<file path="src/rtl/ex_stage_if.sv">
// ex_stage_if: bundles the ID/EX-side inputs and EX/MEM-side outputs of the
// execute stage.
//   master : upstream pipeline and control side. Drives the Ex* fields,
//            the forwarding selects and data, and stall/flush. Observes the
//            Mem* fields, the flags and ExResult.
//   slave  : the execute stage itself.
interface ex_stage_if #(
  parameter int W  = 64,
  parameter int RW = 5
);
  logic [2:0]    ExALUOp;
  logic          ExALUSrc;
  logic          Eximmselect;
  logic          ExMem2Reg;
  logic          ExRegWrite;
  logic          ExMemWrite;
  logic          ExMemRead;
  logic          ExFlagWrite;
  logic [3:0]    Exxfer_size;
  logic [RW-1:0] ExAw;
  logic [W-1:0]  ExDa;
  logic [W-1:0]  ExDb;
  logic [W-1:0]  ExImm12Ext;
  logic [W-1:0]  ExDAddr9Ext;
  logic [1:0]    fwd_a_sel;
  logic [1:0]    fwd_b_sel;
  logic [W-1:0]  MemFwdData;
  logic [W-1:0]  WbFwdData;
  logic          stall;
  logic          flush;

  logic [W-1:0]  ExResult;
  logic [W-1:0]  MemALUResult;
  logic [W-1:0]  MemDb;
  logic [RW-1:0] MemAw;
  logic          MemMem2Reg;
  logic          MemRegWrite;
  logic          MemMemWrite;
  logic          MemMemRead;
  logic [3:0]    Memxfer_size;
  logic          FlagN;
  logic          FlagZ;
  logic          FlagC;
  logic          FlagV;

  modport master (
    output ExALUOp, ExALUSrc, Eximmselect, ExMem2Reg, ExRegWrite, ExMemWrite,
           ExMemRead, ExFlagWrite, Exxfer_size, ExAw, ExDa, ExDb, ExImm12Ext,
           ExDAddr9Ext, fwd_a_sel, fwd_b_sel, MemFwdData, WbFwdData, stall,
           flush,
    input  ExResult, MemALUResult, MemDb, MemAw, MemMem2Reg, MemRegWrite,
           MemMemWrite, MemMemRead, Memxfer_size, FlagN, FlagZ, FlagC, FlagV
  );

  modport slave (
    input  ExALUOp, ExALUSrc, Eximmselect, ExMem2Reg, ExRegWrite, ExMemWrite,
           ExMemRead, ExFlagWrite, Exxfer_size, ExAw, ExDa, ExDb, ExImm12Ext,
           ExDAddr9Ext, fwd_a_sel, fwd_b_sel, MemFwdData, WbFwdData, stall,
           flush,
    output ExResult, MemALUResult, MemDb, MemAw, MemMem2Reg, MemRegWrite,
           MemMemWrite, MemMemRead, Memxfer_size, FlagN, FlagZ, FlagC, FlagV
  );
endinterface

</file>
<file path="src/rtl/ex_stage.sv">
// ex_stage: execute stage of the 5-stage pipeline.
// The stage does four things:
//   - forwards operands A and B
//   - selects operand B between register data and an immediate
//   - computes the 64-bit ALU result and updates the NZCV flag register
//   - holds the EX/MEM pipeline register, with stall (hold) and flush (bubble)
// Ports:
//   clk   : rising-edge clock.
//   reset : asynchronous, active-low. Clears the EX/MEM register and the flags.
//   bus   : ex_stage_if.slave. Carries the Ex* inputs, the forwarding inputs,
//           stall/flush, and the Mem*/Flag*/ExResult outputs.
module ex_stage #(
  parameter int W  = 64,
  parameter int RW = 5
) (
  input logic     clk,
  input logic     reset,
  ex_stage_if.slave bus
);

  // Packed ALU outcome: {C, V, result}.
  function automatic logic [W+1:0] alu_calc(input logic [2:0] op,
                                            input logic signed [W-1:0] a,
                                            input logic signed [W-1:0] b);
    logic signed [W-1:0] b_x;
    logic [W:0]          sum;
    logic [W-1:0]        res;
    logic                c;
    logic                v;
    // Subtraction reuses the adder as A + ~B + 1, so C=1 means no borrow.
    b_x = (op == 3'b011) ? ~b : b;
    sum = {1'b0, a} + {1'b0, b_x} + {{W{1'b0}}, (op == 3'b011)};
    res = '0;
    c   = 1'b0;
    v   = 1'b0;
    case (op)
      3'b000: res = b;
      3'b010, 3'b011: begin
        res = sum[W-1:0];
        c   = sum[W];
        // Overflow: both adder inputs share a sign that the result lacks.
        v   = (a[W-1] == b_x[W-1]) && (sum[W-1] != a[W-1]);
      end
      3'b100: res = a & b;
      3'b101: res = a | b;
      3'b110: res = a ^ b;
      default: res = '0;
    endcase
    return {c, v, res};
  endfunction

  function automatic logic [W-1:0] fwd_mux(input logic [1:0] sel,
                                           input logic [W-1:0] reg_val,
                                           input logic [W-1:0] mem_val,
                                           input logic [W-1:0] wb_val);
    case (sel)
      2'b01:   return mem_val;
      2'b10:   return wb_val;
      default: return reg_val;  // 11 behaves as 00
    endcase
  endfunction

  logic signed [W-1:0] op_a_p0;
  logic signed [W-1:0] fwd_b_p0;
  logic signed [W-1:0] imm_p0;
  logic signed [W-1:0] op_b_p0;
  logic [W+1:0]        alu_p0;
  logic [W-1:0]        res_p0;

  // ---- Stage p0: operand selection and ALU (combinational) ----
  assign op_a_p0  = fwd_mux(bus.fwd_a_sel, bus.ExDa, bus.MemFwdData, bus.WbFwdData);
  assign fwd_b_p0 = fwd_mux(bus.fwd_b_sel, bus.ExDb, bus.MemFwdData, bus.WbFwdData);
  assign imm_p0   = bus.Eximmselect ? bus.ExImm12Ext : bus.ExDAddr9Ext;
  assign op_b_p0  = bus.ExALUSrc ? imm_p0 : fwd_b_p0;
  assign alu_p0   = alu_calc(bus.ExALUOp, op_a_p0, op_b_p0);
  assign res_p0   = alu_p0[W-1:0];

  assign bus.ExResult = res_p0;

  // ---- Stage p1: EX/MEM register and flag register ----
  always_ff @(posedge clk or negedge reset) begin
    if (!reset) begin
      bus.MemALUResult <= '0;
      bus.MemDb        <= '0;
      bus.MemAw        <= '0;
      bus.MemMem2Reg   <= 1'b0;
      bus.MemRegWrite  <= 1'b0;
      bus.MemMemWrite  <= 1'b0;
      bus.MemMemRead   <= 1'b0;
      bus.Memxfer_size <= '0;
      bus.FlagN        <= 1'b0;
      bus.FlagZ        <= 1'b0;
      bus.FlagC        <= 1'b0;
      bus.FlagV        <= 1'b0;
    end else if (bus.flush) begin
      // Bubble: kill side effects. Data fields load, but they are don't-care.
      bus.MemALUResult <= res_p0;
      bus.MemDb        <= fwd_b_p0;
      bus.MemAw        <= bus.ExAw;
      bus.Memxfer_size <= bus.Exxfer_size;
      bus.MemMem2Reg   <= 1'b0;
      bus.MemRegWrite  <= 1'b0;
      bus.MemMemWrite  <= 1'b0;
      bus.MemMemRead   <= 1'b0;
    end else if (!bus.stall) begin
      bus.MemALUResult <= res_p0;
      // Stores take the forwarded register value, never the immediate.
      bus.MemDb        <= fwd_b_p0;
      bus.MemAw        <= bus.ExAw;
      bus.Memxfer_size <= bus.Exxfer_size;
      bus.MemMem2Reg   <= bus.ExMem2Reg;
      bus.MemRegWrite  <= bus.ExRegWrite;
      bus.MemMemWrite  <= bus.ExMemWrite;
      bus.MemMemRead   <= bus.ExMemRead;
      if (bus.ExFlagWrite) begin
        bus.FlagN <= res_p0[W-1];
        bus.FlagZ <= (res_p0 == '0);
        bus.FlagC <= alu_p0[W+1];
        bus.FlagV <= alu_p0[W];
      end
    end
  end

endmodule

</file>
<file path="src/flat_wrapper.sv">
// flat-port wrapper written by rule: the top's interface ports become plain ports
module ex_stage_flat 
#(
  parameter int W  = 64,
  parameter int RW = 5
)
  (clk, reset, bus_ExALUOp, bus_ExALUSrc, bus_Eximmselect, bus_ExMem2Reg, bus_ExRegWrite, bus_ExMemWrite, bus_ExMemRead, bus_ExFlagWrite, bus_Exxfer_size, bus_ExAw, bus_ExDa, bus_ExDb, bus_ExImm12Ext, bus_ExDAddr9Ext, bus_fwd_a_sel, bus_fwd_b_sel, bus_MemFwdData, bus_WbFwdData, bus_stall, bus_flush, bus_ExResult, bus_MemALUResult, bus_MemDb, bus_MemAw, bus_MemMem2Reg, bus_MemRegWrite, bus_MemMemWrite, bus_MemMemRead, bus_Memxfer_size, bus_FlagN, bus_FlagZ, bus_FlagC, bus_FlagV);
  ex_stage_if #(.W(W), .RW(RW)) bus_i ();
  input logic clk;
  input logic reset;
  input wire logic [$bits(bus_i.ExALUOp)-1:0] bus_ExALUOp;
  input wire logic [$bits(bus_i.ExALUSrc)-1:0] bus_ExALUSrc;
  input wire logic [$bits(bus_i.Eximmselect)-1:0] bus_Eximmselect;
  input wire logic [$bits(bus_i.ExMem2Reg)-1:0] bus_ExMem2Reg;
  input wire logic [$bits(bus_i.ExRegWrite)-1:0] bus_ExRegWrite;
  input wire logic [$bits(bus_i.ExMemWrite)-1:0] bus_ExMemWrite;
  input wire logic [$bits(bus_i.ExMemRead)-1:0] bus_ExMemRead;
  input wire logic [$bits(bus_i.ExFlagWrite)-1:0] bus_ExFlagWrite;
  input wire logic [$bits(bus_i.Exxfer_size)-1:0] bus_Exxfer_size;
  input wire logic [$bits(bus_i.ExAw)-1:0] bus_ExAw;
  input wire logic [$bits(bus_i.ExDa)-1:0] bus_ExDa;
  input wire logic [$bits(bus_i.ExDb)-1:0] bus_ExDb;
  input wire logic [$bits(bus_i.ExImm12Ext)-1:0] bus_ExImm12Ext;
  input wire logic [$bits(bus_i.ExDAddr9Ext)-1:0] bus_ExDAddr9Ext;
  input wire logic [$bits(bus_i.fwd_a_sel)-1:0] bus_fwd_a_sel;
  input wire logic [$bits(bus_i.fwd_b_sel)-1:0] bus_fwd_b_sel;
  input wire logic [$bits(bus_i.MemFwdData)-1:0] bus_MemFwdData;
  input wire logic [$bits(bus_i.WbFwdData)-1:0] bus_WbFwdData;
  input wire logic [$bits(bus_i.stall)-1:0] bus_stall;
  input wire logic [$bits(bus_i.flush)-1:0] bus_flush;
  output wire logic [$bits(bus_i.ExResult)-1:0] bus_ExResult;
  output wire logic [$bits(bus_i.MemALUResult)-1:0] bus_MemALUResult;
  output wire logic [$bits(bus_i.MemDb)-1:0] bus_MemDb;
  output wire logic [$bits(bus_i.MemAw)-1:0] bus_MemAw;
  output wire logic [$bits(bus_i.MemMem2Reg)-1:0] bus_MemMem2Reg;
  output wire logic [$bits(bus_i.MemRegWrite)-1:0] bus_MemRegWrite;
  output wire logic [$bits(bus_i.MemMemWrite)-1:0] bus_MemMemWrite;
  output wire logic [$bits(bus_i.MemMemRead)-1:0] bus_MemMemRead;
  output wire logic [$bits(bus_i.Memxfer_size)-1:0] bus_Memxfer_size;
  output wire logic [$bits(bus_i.FlagN)-1:0] bus_FlagN;
  output wire logic [$bits(bus_i.FlagZ)-1:0] bus_FlagZ;
  output wire logic [$bits(bus_i.FlagC)-1:0] bus_FlagC;
  output wire logic [$bits(bus_i.FlagV)-1:0] bus_FlagV;
  assign bus_i.ExALUOp = bus_ExALUOp;
  assign bus_i.ExALUSrc = bus_ExALUSrc;
  assign bus_i.Eximmselect = bus_Eximmselect;
  assign bus_i.ExMem2Reg = bus_ExMem2Reg;
  assign bus_i.ExRegWrite = bus_ExRegWrite;
  assign bus_i.ExMemWrite = bus_ExMemWrite;
  assign bus_i.ExMemRead = bus_ExMemRead;
  assign bus_i.ExFlagWrite = bus_ExFlagWrite;
  assign bus_i.Exxfer_size = bus_Exxfer_size;
  assign bus_i.ExAw = bus_ExAw;
  assign bus_i.ExDa = bus_ExDa;
  assign bus_i.ExDb = bus_ExDb;
  assign bus_i.ExImm12Ext = bus_ExImm12Ext;
  assign bus_i.ExDAddr9Ext = bus_ExDAddr9Ext;
  assign bus_i.fwd_a_sel = bus_fwd_a_sel;
  assign bus_i.fwd_b_sel = bus_fwd_b_sel;
  assign bus_i.MemFwdData = bus_MemFwdData;
  assign bus_i.WbFwdData = bus_WbFwdData;
  assign bus_i.stall = bus_stall;
  assign bus_i.flush = bus_flush;
  assign bus_ExResult = bus_i.ExResult;
  assign bus_MemALUResult = bus_i.MemALUResult;
  assign bus_MemDb = bus_i.MemDb;
  assign bus_MemAw = bus_i.MemAw;
  assign bus_MemMem2Reg = bus_i.MemMem2Reg;
  assign bus_MemRegWrite = bus_i.MemRegWrite;
  assign bus_MemMemWrite = bus_i.MemMemWrite;
  assign bus_MemMemRead = bus_i.MemMemRead;
  assign bus_Memxfer_size = bus_i.Memxfer_size;
  assign bus_FlagN = bus_i.FlagN;
  assign bus_FlagZ = bus_i.FlagZ;
  assign bus_FlagC = bus_i.FlagC;
  assign bus_FlagV = bus_i.FlagV;
  ex_stage #(.W(W), .RW(RW)) u_core (.clk(clk), .reset(reset), .bus(bus_i));
endmodule
</file>
<file path="config.mk">
export PLATFORM = asap7
export DESIGN_NAME = ex_stage_flat
export DESIGN_NICKNAME = d
export VERILOG_FILES = /design/src/rtl/ex_stage_if.sv /design/src/rtl/ex_stage.sv /design/src/flat_wrapper.sv
export SDC_FILE = /design/constraint.sdc
export NUM_CORES = 1
export LEC_CHECK = 0
export BUFFER_PORTS_ARGS = -buffer_cell BUFx2_ASAP7_75t_R
export CORE_UTILIZATION = 35
export CORNER = BC
export DETAILED_ROUTE_END_ITERATION = 8
export PLACE_DENSITY_LB_ADDON = 0.15
export SETUP_SLACK_MARGIN = 5.0
export SYNTH_ARGS = -nofsm -noshare
export SYNTH_HDL_FRONTEND = slang
export SYNTH_SLANG_ARGS = --single-unit
export TNS_END_PERCENT = 50
</file>
<file path="constraint.sdc">
# times in ps, capacitances in fF
create_clock -name clk -period 2230 [get_ports clk]
set_clock_uncertainty 5 [all_clocks]
set_input_delay 669 -clock clk [delete_from_list [all_inputs] [get_ports clk]]
set_output_delay 669 -clock clk [all_outputs]
set_load 5 [all_outputs]
</file>
Word level (Yosys, flattened, before mapping)
Index checks and enable logic that the tools add are counted.
Widths: inputs -> output; s select.

word-level totals
  register bits = 145
  memory bits (writable) = 0
  output and inout port bits = 209
  logic and storage cells = 61
  ROM bits = 0
  bits in latches = 0
  memories kept = 0
  input port bits = 411

cells by class
  add/sub/neg operators = 2
  multiplexer cells = 24
  reduce and logical (&&, ||, !) cells = 5
  bitwise logic cells = 6
  multipliers = 0
  shift-type cells = 0
  magnitude comparators = 0
  equality and inequality tests = 12
  divide/modulo/power cells = 0

operator list
  operator            number
  $mux 64             7
  $pmux 64 s5         1
  $pmux 64 s2         2
  $add 64x64->65      1
  $add 65x1->65       1
  $and 64x64->64      1
  $logic_not 64->1    1
  $not 64->64         1
  $or 64x64->64       1
  $xor 64x64->64      1
  $mux 1              10
  $mux 5              2
  $eq 3x3->1 const B  3
  $mux 4              2
  $eq 3x2->1 const B  2
  $eq 2x1->1 const B  2
  $eq 2x2->1 const B  2
  $logic_not 3->1     1
  $reduce_and 3->1    1
  $ne 2x1->1 const B  1
  $not 1->1           2
  $reduce_or 2->1     1
  $eq 1x1->1          1
  $logic_and 1x1->1   1
  $ne 1x1->1          1

Logic depth before layout (Yosys ltp)
Gate-level depths: netlist of the first run.

  word-level depth = 10
  mapped depth = 26

Least setup slack after synthesis of the first run
OpenSTA, ideal clock, no wires.

  kind = input-to-output
  from = input bus_ExALUOp[2]
  to = output bus_ExResult[62]
  setup slack = 391.3 ps
  arrival time = 1,164.7 ps
  stages on the path = 24
  path buffers = 9
  path through = BUFx2 -> INVx1 -> AND3x1 -> BUFx3 -> BUFx2 -> BUFx2 -> BUFx2 -> BUFx2 -> BUFx2 -> AO21x1 -> FAx1 -> INVx1 -> NAND3x1 -> AND3x1 -> OR5x1 -> AO21x1 -> AO21x1 -> NAND2x1 -> AO21x1 -> AO221x1 -> XOR2x2 -> AO221x1 -> BUFx2 -> BUFx2

on the way
  word-level cells in the longest chain between the ends = 5

RTL lines
  item                line                                            RTL
  start: declaration  flat_wrapper.sv:11                              input wire logic [$bits(bus_i.ExALUOp)-1:0] bus_ExALUOp;
  $eq 3x2->1          ex_stage.sv:31, ex_stage.sv:32, ex_stage.sv:36
  $mux 64             ex_stage.sv:31                                  b_x = (op == 3'b011) ? ~b : b;
  $add 64x64->65      ex_stage.sv:32                                  sum = {1'b0, a} + {1'b0, b_x} + {{W{1'b0}}, (op == 3'b011)};
  $add 65x1->65       ex_stage.sv:32
  $pmux 64 s5 (*)     ex_stage.sv:36                                  case (op)
  end: declaration    flat_wrapper.sv:31                              output wire logic [$bits(bus_i.ExResult)-1:0] bus_ExResult;

Every way passes the cells marked *; elsewhere a longest branch is shown, timed or not.

Worst setup path in the final report of the first run
  from = input bus_fwd_b_sel[0]
  to = output bus_ExResult[62]

on the way
  word-level cells in the longest chain between the ends = 8

RTL lines
  item                                      line                RTL
  start: declaration                        flat_wrapper.sv:26  input wire logic [$bits(bus_i.fwd_b_sel)-1:0] bus_fwd_b_sel;
  $eq 2x2->1 or $eq 2x1->1 (tied branches)  ex_stage.sv:56      case (sel)
  $pmux 64 s2 (*)                           ex_stage.sv:56
  $mux 64 (*)                               ex_stage.sv:74      assign op_b_p0 = bus.ExALUSrc ? imm_p0 : fwd_b_p0;
  $not 64->64                               ex_stage.sv:31
  $mux 64                                   ex_stage.sv:31
  $add 64x64->65                            ex_stage.sv:32
  $add 65x1->65                             ex_stage.sv:32
  $pmux 64 s5 (*)                           ex_stage.sv:36

Marks and branches as above.

==> results of run 1 <==
[flip-flops by register name (all words and copies together) (netlist names), 4 cells and up]
register and cells:
u_core.bus.MemALUResult 64, u_core.bus.MemAw 5, u_core.bus.Memxfer_size 4, u_core.bus.MemDb 64
[worst max path at each step]
stage	start	to	slack (ps)	cells after the start
2_1_floorplan	bus_ExALUOp[2]	bus_ExResult[62]	391	24
3_3_place_gp	bus_fwd_b_sel[0]	bus_ExResult[62]	239	19
4_1_cts	bus_fwd_b_sel[0]	bus_ExResult[62]	238	19
3_5_place_dp	bus_fwd_b_sel[0]	bus_ExResult[62]	234	19
5_1_grt	bus_fwd_b_sel[0]	bus_ExResult[62]	204	19
6_report	bus_fwd_b_sel[0]	bus_ExResult[62]	221	19
[per-layer routing]
metal  up-vias  global-route usage, %  wire (um)
M7           -                 0.0720          9
M6           6                 0.0142          3
M5          12                   3.79        662
M4         437                   7.79       2500
M3        3356                   23.3       6470
M2       22400                   37.5       6960
M1       14200                      -          -
[where the power goes]
part | internal, uW | switching (uW) | leakage [uW] | total [uW]
Combinational | 214 | 279 | 0.255 | 493
Sequential | 101 | 4.40 | 0.0169 | 106
Clock | 76.9 | 62.3 | 0.00714 | 139
Total | 392 | 345 | 0.279 | 738
[metrics by stage]
step	cell area, um2	instances	worst slack, ps	power (uW)
2_1_floorplan	413	3883	391	501
4_1_cts	455	4536	238	738
3_5_place_dp	445	4504	234	595
3_3_place_gp	445	4504	239	594
5_1_grt	455	4537	204	762
6_report	455	4537	221	738
[final cells by class]
class	instances	area share [%]
Clock buffer	17	1.17
Tap cell	313	2.01
Sequential cell	145	12.1
Clock inverter	15	0.948
Timing Repair Buffer	650	10.7
Inverter	333	3.21
Multi-Input combinational cell	2919	68.5
Tie cell	145	1.39
[cells by family (layout without fill, tap and decap cells)]
kind of cell | after synthesis | after routing | share of synthesized area, %
AND/OR/NAND/NOR | 1459 | 1459 | 32.9
AO/OA/AOI/OAI | 1249 | 1249 | 35.8
buffers and inverters | 674 | 1015 | 9.79
XOR/XNOR | 153 | 153 | 6.04
flip-flops | 145 | 145 | 13.5
adder cells (fa/ha/maj) | 58 | 58 | 1.89
other | 1 | 145 | 0.0108
[worst max-delay path, cell delays in order]
cell and delay [ps]:
BUFx2 34, XOR2x2 89, NOR2x2 104, AO32x1 61, OR2x2 24, AO21x1 19, FAx1 23, INVx1 14
NAND3x1 14, AND3x1 28, OR5x1 29, AO21x1 28, AO21x1 21, NAND2x1 11, AO21x1 23, AO221x1 30
XOR2x2 27, AO221x1 22, BUFx2 23
[Yosys cell counts, types with 7 or more instances]
master | n | share of area (%)
OR5x1 | 13 | 0.37
AO211x2 | 31 | 1.8
BUFx2 | 328 | 5.9
AO22x1 | 38 | 1.2
INVx1 | 333 | 3.6
OAI21x1 | 48 | 1.4
AND2x2 | 278 | 6.0
DFFASRHQNx1 | 145 | 14
AOI211x1 | 37 | 1.6
AOI22x1 | 35 | 1.3
AO31x2 | 19 | 1.1
XOR2x2 | 16 | 0.63
XNOR2x2 | 137 | 5.4
MAJx2 | 57 | 1.8
OR4x1 | 72 | 1.8
NAND3x1 | 17 | 0.67
NOR2x1 | 104 | 2.2
AOI21x1 | 123 | 3.5
OA21x2 | 161 | 4.0
OR2x2 | 125 | 2.7
NOR3x1 | 19 | 0.75
BUFx3 | 10 | 0.22
AND3x1 | 174 | 3.7
AND5x1 | 7 | 0.20
AO221x1 | 70 | 2.5
OA31x2 | 9 | 0.48
AO32x1 | 40 | 1.1
NAND2x1 | 252 | 5.4
OR3x1 | 266 | 5.7
AND4x1 | 131 | 3.3
AO21x1 | 427 | 9.2
OA211x2 | 162 | 4.6
OAI22x1 | 16 | 0.57
OA22x2 | 14 | 0.50
==> impl_metrics.py, run 1 <==
metrics = {
    "grt": {
        "grt_use_total_pct": 14.6,
        "grt_max_degree": 120,
        "globalRouteOverflowTotal": 0,
        "grt_pass1_wl_um": 22700,
        "grt_pass1_vias": 33000,
    },
    "worst_setup_path": {
        "r2r-start": "u_core.bus.MemMemRead",
        "start_kind": "input pin",
        "worstRegToRegCells": 4,
        "critPathKind": "in2out",
        "r2r_end": "u_core.bus.MemMemRead",
        "r2r_slack_ps": 2122,
        "worstPathRequired_ps": 1556,
        "crit_fanout": 50,
        "end_kind": "output port",
        "cp_data_arrival_time_ps": 1335,
    },
    "placed_design": {
        "gp_congestion": 0.654,
        "io_buffers": 619,
        "dp_hpwl_um": 13100,
    },
    "cells_and_area": {
        "final_cell_mix": "616 x BUFx2, 427 x AO21x1, 329 x INVx1",
        "final_common_cell": "BUFx2",
        "n_fill_cell": 6396,
        "multi_input_comb_area_um2": 312,
        "syn_to_final_growth_pct": 12.0,
        "drive_gt1_share_pct": 40.6,
        "fin_nets": 4623,
        "final_util_pct": 39.6,
        "regArea_um2": 55.0,
        "antenna_cells": 0,
    },
    "yosys": {
        "synth_cell_types": 44,
        "ys_ff_latch": 145,
        "ys_seq_area_share_pct": 13.5,
        "syn_inst": 3739,
        "synthArstFlopShare_pct": 100,
        "ys_warn_count": 1,
        "synth-main-ff-cell": "DFFASRHQNx1",
        "avgSynthCellArea_um2": 0.109,
        "syn_area_um2": 406,
    },
    "timing": {
        "setup_viol": 0,
        "tightest_slew_ps": 283,
        "timing.fmax_mhz": 498,
        "setup_tns_ps": 0,
        "min_period_over_period_pct": 90.1,
        "maxSlewHeadroom_pct": 11.5,
        "rsz0062_at_grt": "no",
        "drv_slew": 0,
        "finalHoldWorstSlack_ps": 41.3,
        "hold_viol": 0,
        "fin_crit_ps": 2009,
    },
    "power": {
        "p_leak_uw": 0.279,
        "vdd_drop_max_uv": 558,
        "p_per_area_nw_per_um2": 1620,
    },
    "route": {
        "num_vias": 40500,
        "post_drt_via_cell_ratio": 8.92,
        "wl_per_cell_um": 3.66,
        "drc": 0,
        "drtIter0Drc": 1096,
        "first_pass_iters": 5,
        "ant_nets": 0,
        "wirelength_um": 16600,
    },
    "job": {
        "maxCapViolCount": 0,
    },
    "clocking": {
        "postCtsSetupBuffers": 0,
        "htree_num_levels": 4,
        "numClockSinks": 145,
        "clk_pin_slew_ps": 15,
        "cts_root_buf": "BUFx8",
        "cts_buffer_depth": 2,
        "cts_made_buffers": 17,
        "holdBufCountCts": 0,
        "cts_tree": "built",
        "cts_resized": 0,
        "clk_latency_ps": 68,
    },
    "min_path": {
        "min_path_cells": 2,
        "hold_path_end": "u_core.bus.MemDb[59]",
        "holdCritStartpoint": "u_core.bus.MemDb[59]",
        "hp-class": "reg2reg",
    },
    "floorplan": {
        "die_h_um": 36.1,
        "io_pins": 620,
        "die_area_um2": 1300,
        "core-area_um2": 1150,
        "rows": 125,
        "initial_core_util_pct": 35.4,
        "die_x_um": 36.1,
    },
    "status": {
        "status": "completed",
    },
}
(Power assumes the default switching activity.)
==> run 2: changes to the inputs <==
Settings changed: RECOVER_POWER set to 100, REMOVE_ABC_BUFFERS set to 1.
Clock period 2230 ps to 2040 ps, I/O delays scaled along.
==> run 2 against run 1 <==
  * The flow now finishes with violations (max-slew violations)
  * Combinational power up 8.1%
  * Cell area decreased by 0.11%
  * Routed wire length decreased by 3.6%
  * First-iteration DRC count down 4.3%
  * Via count is 1.6% lower
==> impl_metrics.py, run 2 (same netlist as run 1, synthesis figures left out) <==
metrics = {
    "route": {
        "drc": 0,
        "wl_per_cell_um": 3.52,
        "post_drt_via_cell_ratio": 8.75,
        "dr_wl_m4_um": 1830,
        "route.m3.wl_um": 7260,
        "wirelength_um": 16000,
        "drt-m2-wl_um": 6090,
        "drtIter0Drc": 1049,
        "ant_nets": 0,
        "num_vias": 39800,
        "first_pass_iters": 4,
    },
    "clocking": {
        "numClockSinks": 145,
        "cts_tree": "built",
        "clk_pin_slew_ps": 11,
        "cts_buffer_depth": 2,
        "clk_latency_ps": 66,
        "cts_resized": 0,
        "cts_made_buffers": 17,
        "htree_num_levels": 4,
        "cts_root_buf": "BUFx8",
        "postCtsSetupBuffers": 0,
        "holdBufCountCts": 0,
    },
    "timing": {
        "rsz0062_at_grt": "no",
        "setup_viol": 0,
        "worst_slack_ps": 96.8,
        "drv_slew": 8,
        "fin_crit_ps": 1943,
        "maxSlewHeadroom_pct": -1.05,
        "hold_viol": 0,
        "finalHoldWorstSlack_ps": 41.6,
        "setup_tns_ps": 0,
        "min_period_over_period_pct": 95.3,
        "tightest_slew_ps": 323,
        "timing.fmax_mhz": 515,
    },
    "placed_design": {
        "post-place-ws_ps": 177,
        "io_buffers": 619,
        "gp_congestion": 0.641,
        "dp_hpwl_um": 11900,
        "postPlaceCellArea_um2": 446,
    },
    "grt": {
        "grt_pass1_vias": 34300,
        "globalRouteOverflowTotal": 0,
        "grt_max_degree": 100,
        "grt_pass1_wl_um": 22200,
        "grt_use_total_pct": 14.1,
    },
    "status": {
        "violations": "max-slew violations",
        "status": "finished with violations",
    },
    "cells_and_area": {
        "final_cell_mix": "625 x BUFx2, 427 x AO21x1, 325 x INVx1",
        "final_common_cell": "BUFx2",
        "regArea_um2": 55.0,
        "largestRegisters": "u_core.bus.MemALUResult (64), u_core.bus.MemDb (64), u_core.bus.MemAw (5)",
        "finalInstanceArea_um2": 455,
        "antenna_cells": 0,
        "multi_input_comb_area_um2": 312,
        "drive_gt1_share_pct": 40.8,
        "syn_to_final_growth_pct": 11.8,
        "final_util_pct": 39.6,
        "fin_nets": 4634,
        "n_fill_cell": 6555,
    },
    "floorplan": {
        "rows": 125,
        "die_area_um2": 1300,
        "die_x_um": 36.1,
        "initial_core_util_pct": 35.4,
        "core-area_um2": 1150,
        "io_pins": 620,
        "die_h_um": 36.1,
    },
    "min_path": {
        "hold_path_end": "u_core.bus.FlagZ",
        "min_path_cells": 2,
        "holdCritStartpoint": "u_core.bus.FlagZ",
        "hp-class": "reg2reg",
    },
    "worst_setup_path": {
        "critPathMaxStageDelay_ps": 141,
        "crit_fanout": 41,
        "r2r_slack_ps": 1932,
        "end_kind": "output port",
        "cp_data_arrival_time_ps": 1326,
        "crit_chain": "BUFx2, XOR2x2, NOR2x1, BUFx2, AO22x1, OA211x2, OR4x1, AND2x2, AO21x1, AO21x1, AO221x1, AOI221x1, AND2x2, INVx1, AO21x1, AND3x1, OR3x1, BUFx2",
        "worstPathRequired_ps": 1423,
        "critPathKind": "in2out",
        "r2r-start": "u_core.bus.MemMemWrite",
        "slowest_stage": "NOR2x1",
        "worstRegToRegCells": 4,
        "crit_path_start": "bus_fwd_b_sel[0]",
        "r2r_end": "u_core.bus.MemMemWrite",
        "start_kind": "input pin",
    },
    "power": {
        "p_per_area_nw_per_um2": 1760,
        "p_leak_uw": 0.279,
        "vdd_drop_max_uv": 585,
    },
    "job": {
        "maxCapViolCount": 0,
    },
}
run 2: cell types whose count changed in the layout (fill, tap and decap cells not counted), moves of 3 or more:
cell / before / now
BUFx6f: 6 / 9
BUFx2: 616 / 625
INVx1: 329 / 325
INVx2: 4 / 8
INVx5: 2 / 6
CKINVDCx8: 4 / 1
run 2: worst max path at each step:
| stage | slack, ps | to | depth (start not counted) |
|---|---|---|---|
| after floorplan | 49 | bus_ExResult[56] | 14 |
| after global placement | 179 | bus_ExResult[62] | 19 |
| after detailed placement | 177 | bus_ExResult[62] | 19 |
| after CTS | 176 | bus_ExResult[62] | 19 |
| after global routing | 76 | bus_ExResult[56] | 18 |
| final | 97 | bus_ExResult[56] | 18 |
run 2: power by group:
group	leakage [uW]	internal, uW	switching (uW)
Sequential	0.0169	111	4.97
Combinational	0.256	233	300
Clock	0.00692	85.1	66.5
Total	0.279	429	371
run 2: metrics by stage:
stage,power (uW),instances
6_report,801,4548
5_1_grt,825,4548
4_1_cts,800,4547
3_5_place_dp,646,4515
3_3_place_gp,646,4515
2_1_floorplan,524,3542
run 2: area by class of cell:
type                       count  share of cell area (%)
inverter                     333                    3.23
tie                          145                    1.40
sequential                   145                    12.1
clock inverter                14                   0.626
clock buffer                  18                    1.22
tap                          313                    2.01
multi-input combinational   2919                    68.6
timing repair buffer         661                    10.8
run 2: worst max-delay path: cells and delay by family:
family / cells / cell delay, ps
AND/OR/NAND/NOR: 6 / 272
AO/OA/AOI/OAI: 7 / 181
buffers and inverters: 4 / 127
XOR/XNOR: 1 / 82
run 2: metal layers:
metal	up-vias	part of all wire, %	global-route usage, %
M1	14300	-	-
M7	-	0	0
M2	22200	38	32.5
M5	6	5.3	4.82
M6	0	0.0062	0
M3	2877	45	27.2
M4	489	11	4.76
